### src/rtl/adc_pkg.sv
// Shared types and defaults for the ADC SPI reader: FSM state encoding,
// result width and the default clock divider / staleness timeout.
package adc_pkg;
  localparam int DATA_W             = 24;
  localparam int SCLK_DIV_DEF       = 50;
  localparam int TIMEOUT_CYCLES_DEF = 100000000;

  typedef enum logic [2:0] {
    IDLE,
    CS_SETUP,
    SHIFT,
    CS_HOLD,
    DONE
  } state_t;
endpackage

### src/rtl/adc_spi_reader_if.sv
// Bundle of the ADC-facing SPI pins and the conversion result outputs.
// The reader drives through the master modport; the ADC side and result consumer use slave.
interface adc_spi_reader_if;
  import adc_pkg::*;

  logic              adc_drdy_n;
  logic              adc_miso;
  logic              adc_sclk;
  logic              adc_cs_n;
  logic [DATA_W-1:0] adc_value;
  logic              adc_valid;
  logic              busy;
  logic              adc_stale;

  modport master (
    input  adc_drdy_n, adc_miso,
    output adc_sclk, adc_cs_n, adc_value, adc_valid, busy, adc_stale
  );

  modport slave (
    output adc_drdy_n, adc_miso,
    input  adc_sclk, adc_cs_n, adc_value, adc_valid, busy, adc_stale
  );
endinterface

### src/rtl/adc_spi_reader_sync2.sv
// Two-flop synchronizer for a single asynchronous input; the reset value is
// chosen per signal so an idle line does not look like activity after reset.
module sync2 #(
  parameter logic RST_VAL = 1'b0
) (
  input  logic clk,
  input  logic rst,
  input  logic d,
  output logic q
);
  logic sync_p0;
  logic sync_p1;

  always_ff @(posedge clk) begin
    if (rst) begin
      sync_p0 <= RST_VAL;
      sync_p1 <= RST_VAL;
    end else begin
      sync_p0 <= d;
      sync_p1 <= sync_p0;
    end
  end

  assign q = sync_p1;
endmodule

### src/rtl/adc_spi_reader.sv
// Reads one 24-bit conversion over SPI after each DRDY falling edge, optionally
// clamps negative results to zero, and flags the reading as stale on timeout.
module adc_spi_reader
  import adc_pkg::*;
#(
  parameter int SCLK_DIV       = SCLK_DIV_DEF,
  parameter int TIMEOUT_CYCLES = TIMEOUT_CYCLES_DEF,
  parameter bit CLAMP_NEG      = 1'b1
) (
  input logic              CLK100MHZ,
  input logic              rst,
  adc_spi_reader_if.master bus
);
  localparam int              TW        = $clog2(TIMEOUT_CYCLES + 1);
  localparam logic [8:0]      HALF_LAST = 9'(SCLK_DIV - 1);
  localparam logic [8:0]      FULL_LAST = 9'(2 * SCLK_DIV - 1);
  localparam logic [4:0]      LAST_BIT  = 5'(DATA_W - 1);
  localparam logic [TW-1:0]   TMAX      = TW'(TIMEOUT_CYCLES);

  function automatic logic [DATA_W-1:0] clamp_result(input logic signed [DATA_W-1:0] raw);
    if (CLAMP_NEG && (raw < 0)) return '0;
    return $unsigned(raw);
  endfunction

  logic              drdy_s;
  logic              miso_s;
  logic              drdy_prev;
  logic [1:0]        settle;
  logic              drdy_fall;
  state_t            state;
  logic [8:0]        div_cnt;
  logic [4:0]        bit_cnt;
  logic [DATA_W-1:0] shreg;
  logic [TW-1:0]     tmo_cnt;
  logic              sclk;
  logic              cs_n;
  logic [DATA_W-1:0] value;
  logic              valid;
  logic              busy;

  sync2 #(.RST_VAL(1'b1)) u_sync_drdy (
    .clk (CLK100MHZ),
    .rst (rst),
    .d   (bus.adc_drdy_n),
    .q   (drdy_s)
  );

  sync2 #(.RST_VAL(1'b0)) u_sync_miso (
    .clk (CLK100MHZ),
    .rst (rst),
    .d   (bus.adc_miso),
    .q   (miso_s)
  );

  // Edge detection stays blind until the synchronizer has flushed its reset
  // value, so a DRDY already low during reset never reads as a fresh edge.
  always_ff @(posedge CLK100MHZ) begin
    if (rst) begin
      drdy_prev <= 1'b1;
      settle    <= '0;
    end else begin
      drdy_prev <= drdy_s;
      if (settle != 2'd3) settle <= settle + 2'd1;
    end
  end

  assign drdy_fall = (settle == 2'd3) && drdy_prev && !drdy_s;

  always_ff @(posedge CLK100MHZ) begin
    if (rst) begin
      state   <= IDLE;
      cs_n    <= 1'b1;
      sclk    <= 1'b0;
      value   <= '0;
      valid   <= 1'b0;
      busy    <= 1'b0;
      div_cnt <= '0;
      bit_cnt <= '0;
    end else begin
      valid <= 1'b0;
      case (state)
        IDLE: begin
          cs_n <= 1'b1;
          sclk <= 1'b0;
          if (drdy_fall) begin
            state   <= CS_SETUP;
            cs_n    <= 1'b0;
            busy    <= 1'b1;
            div_cnt <= '0;
          end
        end
        CS_SETUP: begin
          if (div_cnt == HALF_LAST) begin
            state   <= SHIFT;
            sclk    <= 1'b1;
            div_cnt <= '0;
            bit_cnt <= '0;
          end else begin
            div_cnt <= div_cnt + 9'd1;
          end
        end
        // Each bit: SCLK high for the first half-period, low for the second.
        SHIFT: begin
          if (div_cnt == HALF_LAST) sclk <= 1'b0;
          if (div_cnt == FULL_LAST) begin
            div_cnt <= '0;
            if (bit_cnt == LAST_BIT) begin
              state <= CS_HOLD;
            end else begin
              bit_cnt <= bit_cnt + 5'd1;
              sclk    <= 1'b1;
            end
          end else begin
            div_cnt <= div_cnt + 9'd1;
          end
        end
        CS_HOLD: begin
          if (div_cnt == HALF_LAST) begin
            state <= DONE;
            cs_n  <= 1'b1;
            valid <= 1'b1;
            value <= clamp_result(shreg);
          end else begin
            div_cnt <= div_cnt + 9'd1;
          end
        end
        DONE: begin
          state <= IDLE;
          busy  <= 1'b0;
        end
        default: state <= IDLE;
      endcase
    end
  end

  // MISO is captured on the SCLK high-to-low transition, MSB first.
  always_ff @(posedge CLK100MHZ) begin
    if (state == SHIFT && div_cnt == HALF_LAST) shreg <= {shreg[DATA_W-2:0], miso_s};
  end

  always_ff @(posedge CLK100MHZ) begin
    if (rst) begin
      tmo_cnt <= '0;
    end else if (valid) begin
      tmo_cnt <= '0;
    end else if (tmo_cnt != TMAX) begin
      tmo_cnt <= tmo_cnt + TW'(1);
    end
  end

  assign bus.adc_sclk  = sclk;
  assign bus.adc_cs_n  = cs_n;
  assign bus.adc_value = value;
  assign bus.adc_valid = valid;
  assign bus.busy      = busy;
  assign bus.adc_stale = (tmo_cnt == TMAX);
endmodule

### src/flat_wrapper.sv
// flat-port wrapper written by rule: the top's interface ports become plain ports
module adc_spi_reader_flat import adc_pkg::*;
#(
  parameter int SCLK_DIV       = SCLK_DIV_DEF,
  parameter int TIMEOUT_CYCLES = TIMEOUT_CYCLES_DEF,
  parameter bit CLAMP_NEG      = 1'b1
)
  (CLK100MHZ, rst, bus_adc_drdy_n, bus_adc_miso, bus_adc_sclk, bus_adc_cs_n, bus_adc_value, bus_adc_valid, bus_busy, bus_adc_stale);
  adc_spi_reader_if bus_i ();
  input logic CLK100MHZ;
  input logic rst;
  input wire logic [$bits(bus_i.adc_drdy_n)-1:0] bus_adc_drdy_n;
  input wire logic [$bits(bus_i.adc_miso)-1:0] bus_adc_miso;
  output wire logic [$bits(bus_i.adc_sclk)-1:0] bus_adc_sclk;
  output wire logic [$bits(bus_i.adc_cs_n)-1:0] bus_adc_cs_n;
  output wire logic [$bits(bus_i.adc_value)-1:0] bus_adc_value;
  output wire logic [$bits(bus_i.adc_valid)-1:0] bus_adc_valid;
  output wire logic [$bits(bus_i.busy)-1:0] bus_busy;
  output wire logic [$bits(bus_i.adc_stale)-1:0] bus_adc_stale;
  assign bus_i.adc_drdy_n = bus_adc_drdy_n;
  assign bus_i.adc_miso = bus_adc_miso;
  assign bus_adc_sclk = bus_i.adc_sclk;
  assign bus_adc_cs_n = bus_i.adc_cs_n;
  assign bus_adc_value = bus_i.adc_value;
  assign bus_adc_valid = bus_i.adc_valid;
  assign bus_busy = bus_i.busy;
  assign bus_adc_stale = bus_i.adc_stale;
  adc_spi_reader #(.SCLK_DIV(SCLK_DIV), .TIMEOUT_CYCLES(TIMEOUT_CYCLES), .CLAMP_NEG(CLAMP_NEG)) u_core (.CLK100MHZ(CLK100MHZ), .rst(rst), .bus(bus_i));
endmodule
### config.mk
export PLATFORM = ihp-sg13g2
export DESIGN_NAME = adc_spi_reader_flat
export DESIGN_NICKNAME = d
export VERILOG_FILES = /design/src/rtl/adc_pkg.sv /design/src/rtl/adc_spi_reader_if.sv /design/src/rtl/adc_spi_reader_sync2.sv /design/src/rtl/adc_spi_reader.sv /design/src/flat_wrapper.sv
export SDC_FILE = /design/constraint.sdc
export NUM_CORES = 1
export LEC_CHECK = 0
export BUFFER_PORTS_ARGS = -buffer_cell sg13g2_buf_2
export CORE_MARGIN = 22
export CORE_UTILIZATION = 30
export DETAILED_ROUTE_END_ITERATION = 7
export PLACE_DENSITY_LB_ADDON = 0.2
export SETUP_SLACK_MARGIN = 0.05
export SYNTH_ARGS = -nofsm -noshare
export SYNTH_HDL_FRONTEND = slang
export SYNTH_HIERARCHICAL = 1
export SYNTH_SLANG_ARGS = --single-unit
### constraint.sdc
create_clock -name CLK100MHZ -period 4.25 [get_ports CLK100MHZ]
set_clock_uncertainty 0.1 [all_clocks]
set_input_delay 0.85 -clock CLK100MHZ [delete_from_list [all_inputs] [get_ports CLK100MHZ]]
set_output_delay 0.85 -clock CLK100MHZ [all_outputs]
set_load 0.02 [all_outputs]
==> results of run 1 <==
[logic make-up (layout without fill, tap and decap cells)]
kind of cell | count (synthesis) | count (layout) | share of synthesized area, %
AND/OR/NAND/NOR | 180 | 180 | 18.9
flip-flops | 102 | 102 | 58.2
buffers and inverters | 68 | 113 | 5.64
AO/OA/AOI/OAI | 53 | 53 | 6.19
XOR/XNOR | 33 | 33 | 5.58
multiplexers | 24 | 24 | 5.07
other | 4 | 103 | 0.338
[path summary, 6_finish.rpt]
kind | start | to | slack (ns) | cells after the start
worst max-delay path | u_core/tmo_cnt[14] | bus_adc_stale | 2.07 | 4
worst min-delay path | u_core/u_sync_miso/sync_p0 | u_core/u_sync_miso/q | 0.16 | 1
worst max register to register | u_core/div_cnt[2] | u_core/shreg[15] | 2.12 | 8
worst min register to register | u_core/u_sync_miso/sync_p0 | u_core/u_sync_miso/q | 0.16 | 1
[layout make-up]
type / count / area (sq um) / share of cell area [%]
Clock inverter: 10 / 54.4 / 0.532
Multi-Input combinational cell: 290 / 3070 / 30.0
Sequential cell: 102 / 5000 / 48.8
Inverter: 37 / 201 / 1.97
Timing Repair Buffer: 49 / 412 / 4.02
Clock buffer: 17 / 749 / 7.32
Tie cell: 103 / 748 / 7.30
[critical path, delay by kind of cell (launching register included)]
family / cells / cell delay (ns)
buffers and inverters: 1 / 0.15
flip-flops: 1 / 0.24
AND/OR/NAND/NOR: 3 / 0.55
[power by group through the flow]
stage	Clock [mW]	Combinational, mW	Sequential (mW)
2_1_floorplan	0	0.0238	1.32
3_3_place_gp	0	0.0272	1.32
3_5_place_dp	0	0.0275	1.32
4_1_cts	0.885	0.0275	1.30
5_1_grt	0.918	0.0338	1.30
6_report	0.858	0.0283	1.31
[flip-flops by register name, indices dropped and copies added, names as in the netlist]
register	cells
u_core/bit_cnt	5
u_core/bus.adc_cs_n	1
u_core/bus.adc_sclk	1
u_core/bus.adc_valid	1
u_core/bus.adc_value	23
u_core/bus.busy	1
u_core/div_cnt	9
u_core/drdy_prev	1
u_core/settle	2
u_core/shreg	24
u_core/state	3
u_core/tmo_cnt	27
u_core/u_sync_drdy/q	1
u_core/u_sync_drdy/sync_p0	1
u_core/u_sync_miso/q	1
u_core/u_sync_miso/sync_p0	1
[per-layer routing]
layer	vias up	global-route usage, %	wire, um
Metal1	1802	-	-
Metal2	1444	10.2	7040
Metal3	38	6.67	5790
Metal4	0	0	131
Metal5	-	0	0
[through the flow]
step / instances / power (mW) / util [%] / hold WS [ns] / cell area, sq um
2_1_floorplan: 563 / 1.34 / - / 0.143 / 9300
3_3_place_gp: 581 / 1.34 / 33.6 / 0.159 / 9430
3_5_place_dp: 581 / 1.34 / 33.6 / 0.161 / 9430
4_1_cts: 608 / 2.22 / 36.4 / 0.171 / 10200
5_1_grt: 608 / 2.26 / 36.4 / 0.187 / 10200
6_report: 608 / 2.19 / 36.4 / 0.165 / 10200
[placed cells by master, fill, tap and decap left out, drive strengths merged, types with 6 or more instances in the layout]
cell and n:
mux2 24, a221oi 6, nand3 15, inv 47
xnor2 16, nor2b 7, o21ai 31, tiehi 102
nor2 47, or2 10, dfrbpq 102, a21oi 10
nor3 15, nor4 12, nand2b 8, buf 66
nand4 14, xor2 17, nand2 39
==> results.py, run 1 <==
metrics = {
    "grt": {
        "grt_max_degree": 17,
        "antenna_found_initial": 0,
        "grt_pass1_vias": 3513,
        "grt_use_total_pct": 4.13,
        "overflow": 0,
        "grt_first_pass_wirelength_um": 21500,
    },
    "placement": {
        "post-place-ws_ns": 1.98,
        "numPortBuffers": 31,
        "hpwl_um": 9700,
        "globalplace.congestion": 0.487,
    },
    "final_layout": {
        "fillerInstances": 1795,
        "final_nets": 604,
        "diodes": 0,
        "area_delta_synth_final_pct": 19.2,
        "layout-drive-gt1-share_pct": 8.88,
    },
    "run_status": {
        "violations": "max-fanout violations",
        "status": "finished with violations",
    },
    "clock_network": {
        "htree_num_levels": 4,
        "numClockSinks": 102,
        "cts_buffers": 17,
        "cts.reportedPaths.clkPinSlew_ns": 0.03,
        "cts_tree": "built",
        "cts-root-buf": "buf_8",
        "cts_setup_buffers": 0,
        "insertion_delay_ns": 0.30,
        "ctsHoldBuffers": 0,
        "clockBufferDepth": 2,
        "cts_resized": 0,
    },
    "yosys": {
        "yosysSeqAreaShare_pct": 58.2,
        "synth_top_area_share_pct": 58.2,
        "synth.avg_cell_area_sq_um": 18.5,
        "synthCells": 464,
        "ys_ff_latch": 102,
        "yosys.cell_types.count": 34,
        "syn_area_sq_um": 8580,
        "synth_most_common_cell": "dfrbpq_1",
        "synth_common_cells": "102 x dfrbpq_1, 46 x nor2_1, 39 x nand2_1",
        "synthTopCellsByArea": "dfrbpq_1 58%, mux2_1 5.1%, nor2_1 3.9%, nand2_1 3.3%, o21ai_1 3.3%",
        "ys.warnings.count": 6,
        "synth_top_area_cell": "dfrbpq_1",
        "synth_ff_type": "dfrbpq_1",
    },
    "detailed_routing": {
        "wirelength_um": 13000,
        "via_per_inst": 5.40,
        "vias": 3284,
        "detail_route.first_pass.iterations": 4,
        "first_iter_violations": 144,
        "drc": 0,
        "routedWlPerCell_um": 21.3,
        "antenna_left": 0,
    },
    "pwr": {
        "pwr-share-comb_pct": 1.3,
        "seqPwrFrac_pct": 59.5,
        "pwr-share-clk_pct": 39.2,
        "p_per_area_nw_per_um2": 214,
        "p_switching_mw": 0.312,
        "peakVddDrop_uv": 5850,
        "swShare_pct": 14.2,
        "p_leak_nw": 1160,
        "p_int_mw": 1.88,
    },
    "sta": {
        "final.setup.tns_ns": 0,
        "worst_slew_pin_slew_ns": 0.416,
        "setup_viol": 0,
        "max_freq_mhz": 459,
        "finalHoldViolCount": 0,
        "fin_crit_ns": 2.18,
        "maxSlewHeadroom_pct": 83.4,
        "final-max-slew-violation-count": 0,
        "post-route-period-util_pct": 51.2,
        "drv_fanout": 1,
        "worst_slack_ns": 2.07,
        "rsz0062_at_grt": "no",
    },
    "setup_path": {
        "crit_slowest_cell": "and4_1",
        "worst-endpoint-required_ns": 3.30,
        "start_kind": "register",
        "crit_fanout": 6,
        "cp_cell_sequence": "and4_1 -> nand4_1 -> nor3_1 -> buf_2",
        "critPathMaxStageDelay_ns": 0.27,
        "critPathArrivalTime_ns": 1.23,
        "end_kind": "output port",
        "crit_type": "register to output port",
    },
    "flow_run": {
        "drv_cap": 0,
    },
    "floorplan": {
        "io_pins": 33,
        "die_area_sq_um": 45400,
        "core_area_sq_um": 28100,
        "chipHeight_um": 213,
        "dieWidth_um": 213,
        "rows": 44,
        "start_util_pct": 30.5,
        "tap_cells": 0,
    },
    "hold_path": {
        "hp-class": "register to register",
    },
}
Power figures use the tool's default switching activity.
==> inputs of run 2 (changes only) <==
==> constraint.sdc (replaced) <==
create_clock -name CLK100MHZ -period 1.95 [get_ports CLK100MHZ]
set_clock_uncertainty 0.1 [all_clocks]
set_input_delay 0.39 -clock CLK100MHZ [delete_from_list [all_inputs] [get_ports CLK100MHZ]]
set_output_delay 0.39 -clock CLK100MHZ [all_outputs]
set_load 0.02 [all_outputs]
==> run 2 against run 1 <==
Net effect:
- the flow still finishes with violations (max-fanout violations)
- setup slack lost 1.8 ns
- wire length up 0.25%
- final cell count increased by 0.66%
- sequential share of layout area shrank 0.16 points
- largest cell class unchanged
- combinational power up 120%
- non-clock buffer count rose by 4
- critical path type unchanged
- via count fell by 1.8%
- sequential power rose by 120%
- count of clock-buffer cells in the layout is the same
- clock power grew 120%
- register-to-register slack worse by 1.8 ns
==> results.py, run 2 (synthesis results as in run 1) <==
metrics = {
    "setup_path": {
        "crit_type": "register to output port",
        "worst-endpoint-required_ns": 1.46,
        "crit_fanout": 6,
        "end_kind": "output port",
        "crit_family": "simple AND/OR/NAND/NOR gates",
        "start_kind": "register",
        "cp_num_buf_inv": 1,
        "cp_cell_sequence": "and4_1 -> nand4_1 -> nor3_1 -> buf_2",
        "critPathArrivalTime_ns": 1.22,
        "crit_slowest_cell": "and4_1",
        "critPathMaxStageDelay_ns": 0.27,
    },
    "pwr": {
        "peakVddDrop_uv": 3070,
        "pwr-share-comb_pct": 1.3,
        "swShare_pct": 13.9,
        "p_per_area_nw_per_um2": 464,
        "seqPwrFrac_pct": 59.8,
        "p_int_mw": 4.10,
        "p_leak_nw": 1150,
        "pwr-share-clk_pct": 38.9,
        "p_switching_mw": 0.664,
    },
    "grt": {
        "grt_pass1_vias": 3458,
        "grt_util_metal3_pct": 6.44,
        "metal4_usage_pct": 0,
        "grt_use_total_pct": 4.09,
        "grt_max_degree": 17,
        "antenna_found_initial": 0,
        "grt_first_pass_wirelength_um": 21000,
        "grt_busiest_layer": "Metal2",
        "overflow": 0,
        "gr-usage-metal2_pct": 10.4,
    },
    "clock_network": {
        "htree_num_levels": 4,
        "cts_tree": "built",
        "cts_buffers": 17,
        "clockBufferDepth": 2,
        "numClockSinks": 102,
        "cts_resized": 0,
        "cts-root-buf": "buf_8",
        "ctsHoldBuffers": 0,
        "cts.reportedPaths.clkPinSlew_ns": 0.03,
        "insertion_delay_ns": 0.30,
        "cts_setup_buffers": 0,
    },
    "sta": {
        "max_freq_mhz": 586,
        "final.setup.tns_ns": 0,
        "final-max-slew-violation-count": 0,
        "setup_viol": 0,
        "holdWs_ns": 0.144,
        "post-route-period-util_pct": 87.6,
        "maxSlewHeadroom_pct": 85.7,
        "rsz0062_at_grt": "no",
        "worst_slew_pin_slew_ns": 0.359,
        "drv_fanout": 1,
        "fin_crit_ns": 1.71,
        "finalHoldViolCount": 0,
    },
    "floorplan": {
        "core_area_sq_um": 28100,
        "io_pins": 33,
        "tap_cells": 0,
        "start_util_pct": 30.5,
        "rows": 44,
        "die_area_sq_um": 45400,
        "dieWidth_um": 213,
        "chipHeight_um": 213,
    },
    "run_status": {
        "violations": "max-fanout violations",
        "status": "finished with violations",
    },
    "detailed_routing": {
        "vias": 3224,
        "detail_route.first_pass.iterations": 4,
        "antenna_left": 0,
        "routedWlPerCell_um": 21.2,
        "drc": 0,
        "via_per_inst": 5.27,
        "wirelength_um": 13000,
        "first_iter_violations": 100,
    },
    "placement": {
        "globalplace.congestion": 0.489,
        "placed_area_sq_um": 9460,
        "dpl.cell_count": 585,
        "hpwl_um": 9920,
        "numPortBuffers": 31,
    },
    "final_layout": {
        "final_cell_area_sq_um": 10300,
        "stdcell_count": 612,
        "area_delta_synth_final_pct": 19.6,
        "largest_reg_flops": 27,
        "diodes": 0,
        "utilization_pct": 36.5,
        "final_cell_mix": "102 x dfrbpq_1, 102 x tiehi, 47 x inv_1",
        "regMostFlops": "u_core/tmo_cnt",
        "final_nets": 608,
        "layout-drive-gt1-share_pct": 9.31,
    },
    "hold_path": {
        "hp-class": "input pin to register",
    },
    "flow_run": {
        "drv_cap": 0,
    },
}
[run 2: changes by cell type in the layout (fill, tap and decap cells not counted)]
cell,delta
buf_2,+3
buf_1,+1
[run 2: final cells by class]
| class | count | area [sq um] |
|---|---|---|
| Fill cell | 1808 | 17800 |
| Sequential cell | 102 | 5000 |
| Multi-Input combinational cell | 290 | 3070 |
| Clock buffer | 17 | 749 |
| Tie cell | 103 | 748 |
| Timing Repair Buffer | 53 | 446 |
| Inverter | 37 | 201 |
| Clock inverter | 10 | 54.4 |
[run 2: final timing paths]
path	startpoint	end	slack (ns)	depth (start not counted)
max	u_core/tmo_cnt[14]	bus_adc_stale	0.24	4
min	bus_adc_miso	u_core/u_sync_miso/sync_p0	0.14	2
max reg2reg	u_core/div_cnt[2]	u_core/bus.adc_value[13]	0.35	6
min reg2reg	u_core/u_sync_miso/sync_p0	u_core/u_sync_miso/q	0.16	1
[run 2: per-layer routing]
layer,share of wire (%),vias to the layer above,wire length (um)
Metal2,55,1368,7160
Metal4,2.3,0,293
Metal3,43,47,5540
Metal5,0,-,0
Metal1,-,1809,-
[run 2: power groups by stage]
stage / logic (mW) / registers, mW / clock network [mW]
finish: 0.0627 / 2.84 / 1.85
global route: 0.0747 / 2.84 / 1.98
CTS: 0.0615 / 2.84 / 1.91
detailed placement: 0.0613 / 2.87 / 0
global placement: 0.0612 / 2.87 / 0
floorplan: 0.0518 / 2.87 / 0
[run 2: per-stage QoR]
step	worst slack [ns]	total power, mW
after CTS	0.181	4.81
after global routing	0.0939	4.90
after detailed placement	0.335	2.93
final	0.242	4.76
after floorplan	0.543	2.92
after global placement	0.364	2.93
==> inputs of run 3 (changes only) <==
==> constraint.sdc (replaced) <==
create_clock -name CLK100MHZ -period 1.6 [get_ports CLK100MHZ]
set_clock_uncertainty 0.1 [all_clocks]
set_input_delay 0.32 -clock CLK100MHZ [delete_from_list [all_inputs] [get_ports CLK100MHZ]]
set_output_delay 0.32 -clock CLK100MHZ [all_outputs]
set_load 0.02 [all_outputs]
==> run 3 against run 2 <==
Net effect:
- the flow still finishes with violations (max-fanout violations)
- utilization increased by 0.92 points
- worst hold slack got worse by 0.077 ns
- clock power increased by 23%
- count of clock-buffer cells in the layout unchanged
==> results.py, run 3 (synthesis results as in run 1) <==
metrics = {
    "run_status": {
        "status": "finished with violations",
        "violations": "max-fanout violations",
    },
    "sta": {
        "post-route-period-util_pct": 93.2,
        "setup_viol": 0,
        "final-max-slew-violation-count": 0,
        "fin_crit_ns": 1.49,
        "drv_fanout": 1,
        "worst_slew_pin_slew_ns": 0.335,
        "final.setup.tns_ns": 0,
        "max_freq_mhz": 671,
        "maxSlewHeadroom_pct": 86.7,
        "finalHoldViolCount": 0,
        "rsz0062_at_grt": "yes",
    },
    "grt": {
        "grt_first_pass_wirelength_um": 21700,
        "grt_use_total_pct": 4.18,
        "overflow": 0,
        "grt_max_degree": 17,
        "antenna_found_initial": 0,
        "grt_pass1_vias": 3645,
    },
    "setup_path": {
        "crit_slowest_cell": "dfrbpq_2",
        "crit_fanout": 3,
        "cp_cell_sequence": "and4_1 -> nand4_1 -> nor3_2 -> buf_2",
        "end_kind": "output port",
        "worst-r2r-setup-slack_ns": 0.14,
        "crit_type": "register to output port",
        "regToRegStartpoint": "u_core/div_cnt[2]",
        "timing.rr.end": "u_core/shreg[6]",
        "critPathMaxStageDelay_ns": 0.20,
        "reg2reg_depth": 5,
        "worst-endpoint-required_ns": 1.18,
        "start_kind": "register",
        "critPathArrivalTime_ns": 1.07,
    },
    "clock_network": {
        "numClockSinks": 102,
        "insertion_delay_ns": 0.30,
        "cts_buffers": 17,
        "clockBufferDepth": 2,
        "htree_num_levels": 4,
        "cts_tree": "built",
        "ctsHoldBuffers": 0,
        "cts.reportedPaths.clkPinSlew_ns": 0.03,
        "cts-root-buf": "buf_8",
    },
    "pwr": {
        "peakVddDrop_uv": 11600,
        "finalPower_mw": 5.82,
        "p_per_area_nw_per_um2": 553,
        "p_leak_nw": 1150,
    },
    "detailed_routing": {
        "wirelength_um": 13000,
        "vias": 3338,
        "drc": 0,
        "detail_route.first_pass.iterations": 4,
        "antenna_left": 0,
        "first_iter_violations": 96,
        "routedWlPerCell_um": 20.7,
        "via_per_inst": 5.32,
    },
    "final_layout": {
        "multi_input_area_sq_um": 3130,
        "final_cell_area_sq_um": 10500,
        "stdcell_count": 628,
        "diodes": 0,
        "regMostFlops": "u_core/tmo_cnt",
        "final_cell_mix": "102 x tiehi, 92 x dfrbpq_1, 46 x inv_1, 46 x nor2_1, 38 x nand2_1",
        "area_delta_synth_final_pct": 22.7,
        "ff_latch_area_sq_um": 5020,
        "final_common_cell": "tiehi",
        "final_nets": 624,
        "fillerInstances": 1771,
        "layout-drive-gt1-share_pct": 13.1,
        "largest_reg_flops": 27,
    },
    "floorplan": {
        "die_area_sq_um": 45400,
        "io_pins": 33,
        "tap_cells": 0,
        "dieWidth_um": 213,
        "core_area_sq_um": 28100,
        "rows": 44,
        "start_util_pct": 30.5,
        "chipHeight_um": 213,
    },
    "hold_path": {
        "hp-class": "input pin to register",
        "worstHoldPathCells": 2,
        "hp-start": "bus_adc_miso",
        "hold_end": "u_core/u_sync_miso/sync_p0",
    },
    "placement": {
        "globalplace.congestion": 0.490,
        "placed_area_sq_um": 9570,
        "dpl.cell_count": 595,
        "hpwl_um": 9930,
        "numPortBuffers": 31,
    },
    "flow_run": {
        "drv_cap": 0,
    },
}
[run 3: how the worst max path moves through the flow]
stage                                  start                        to  slack [ns]  cells past startpoint
final                     u_core/tmo_cnt[16]             bus_adc_stale        0.11                      4
after global placement     u_core/div_cnt[2]  u_core/bus.adc_value[12]        0.11                      6
after CTS                 u_core/tmo_cnt[18]             bus_adc_stale        0.05                      5
after global routing      u_core/tmo_cnt[16]             bus_adc_stale       0.002                      4
after floorplan            u_core/div_cnt[2]          u_core/shreg[10]        0.19                      7
after detailed placement   u_core/div_cnt[2]  u_core/bus.adc_value[12]        0.09                      6
[run 3: worst max-delay path, delay by kind of cell (launching register included)]
kind          cells  cell delay [ns]
buf+inv           1             0.13
flops             1             0.20
simple gates      3             0.45
[run 3: report_power, final]
group          switching [mW]  internal [mW]
Sequential            0.00618           3.46
Combinational          0.0638         0.0235
Clock                   0.752           1.52
[run 3: area by class of cell]
class / count / share of cell area [%]
Timing Repair Buffer: 69 / 5.98
Clock buffer: 17 / 7.12
Clock inverter: 10 / 0.517
Inverter: 37 / 1.93
Sequential cell: 102 / 47.6
Tie cell: 103 / 7.10
Multi-Input combinational cell: 290 / 29.7
[run 3: repair_timing]
item                       CTS  global route
setup endpoints to repair    1            22
pin swaps                    6             2
setup buffers                5             1
resized for setup           18             3
[run 3: per-stage QoR]
step	util (%)	setup slack [ns]	hold WS (ns)
after floorplan	-	0.193	0.143
after detailed placement	34.1	0.0891	0.152
after CTS	37.4	0.0522	0.0411
after global placement	34.1	0.114	0.152
after global routing	37.5	0.00176	0.0372
final	37.5	0.109	0.0674
[run 3: layer usage]
layer / share of wire, % / vias to the layer above / wire, um / track usage, %
Metal2: 56 / 1455 / 7280 / 10.6
Metal5: 0 / - / 0 / 0
Metal3: 43 / 43 / 5600 / 6.56
Metal1: - / 1840 / - / -
Metal4: 0.92 / 0 / 119 / 0
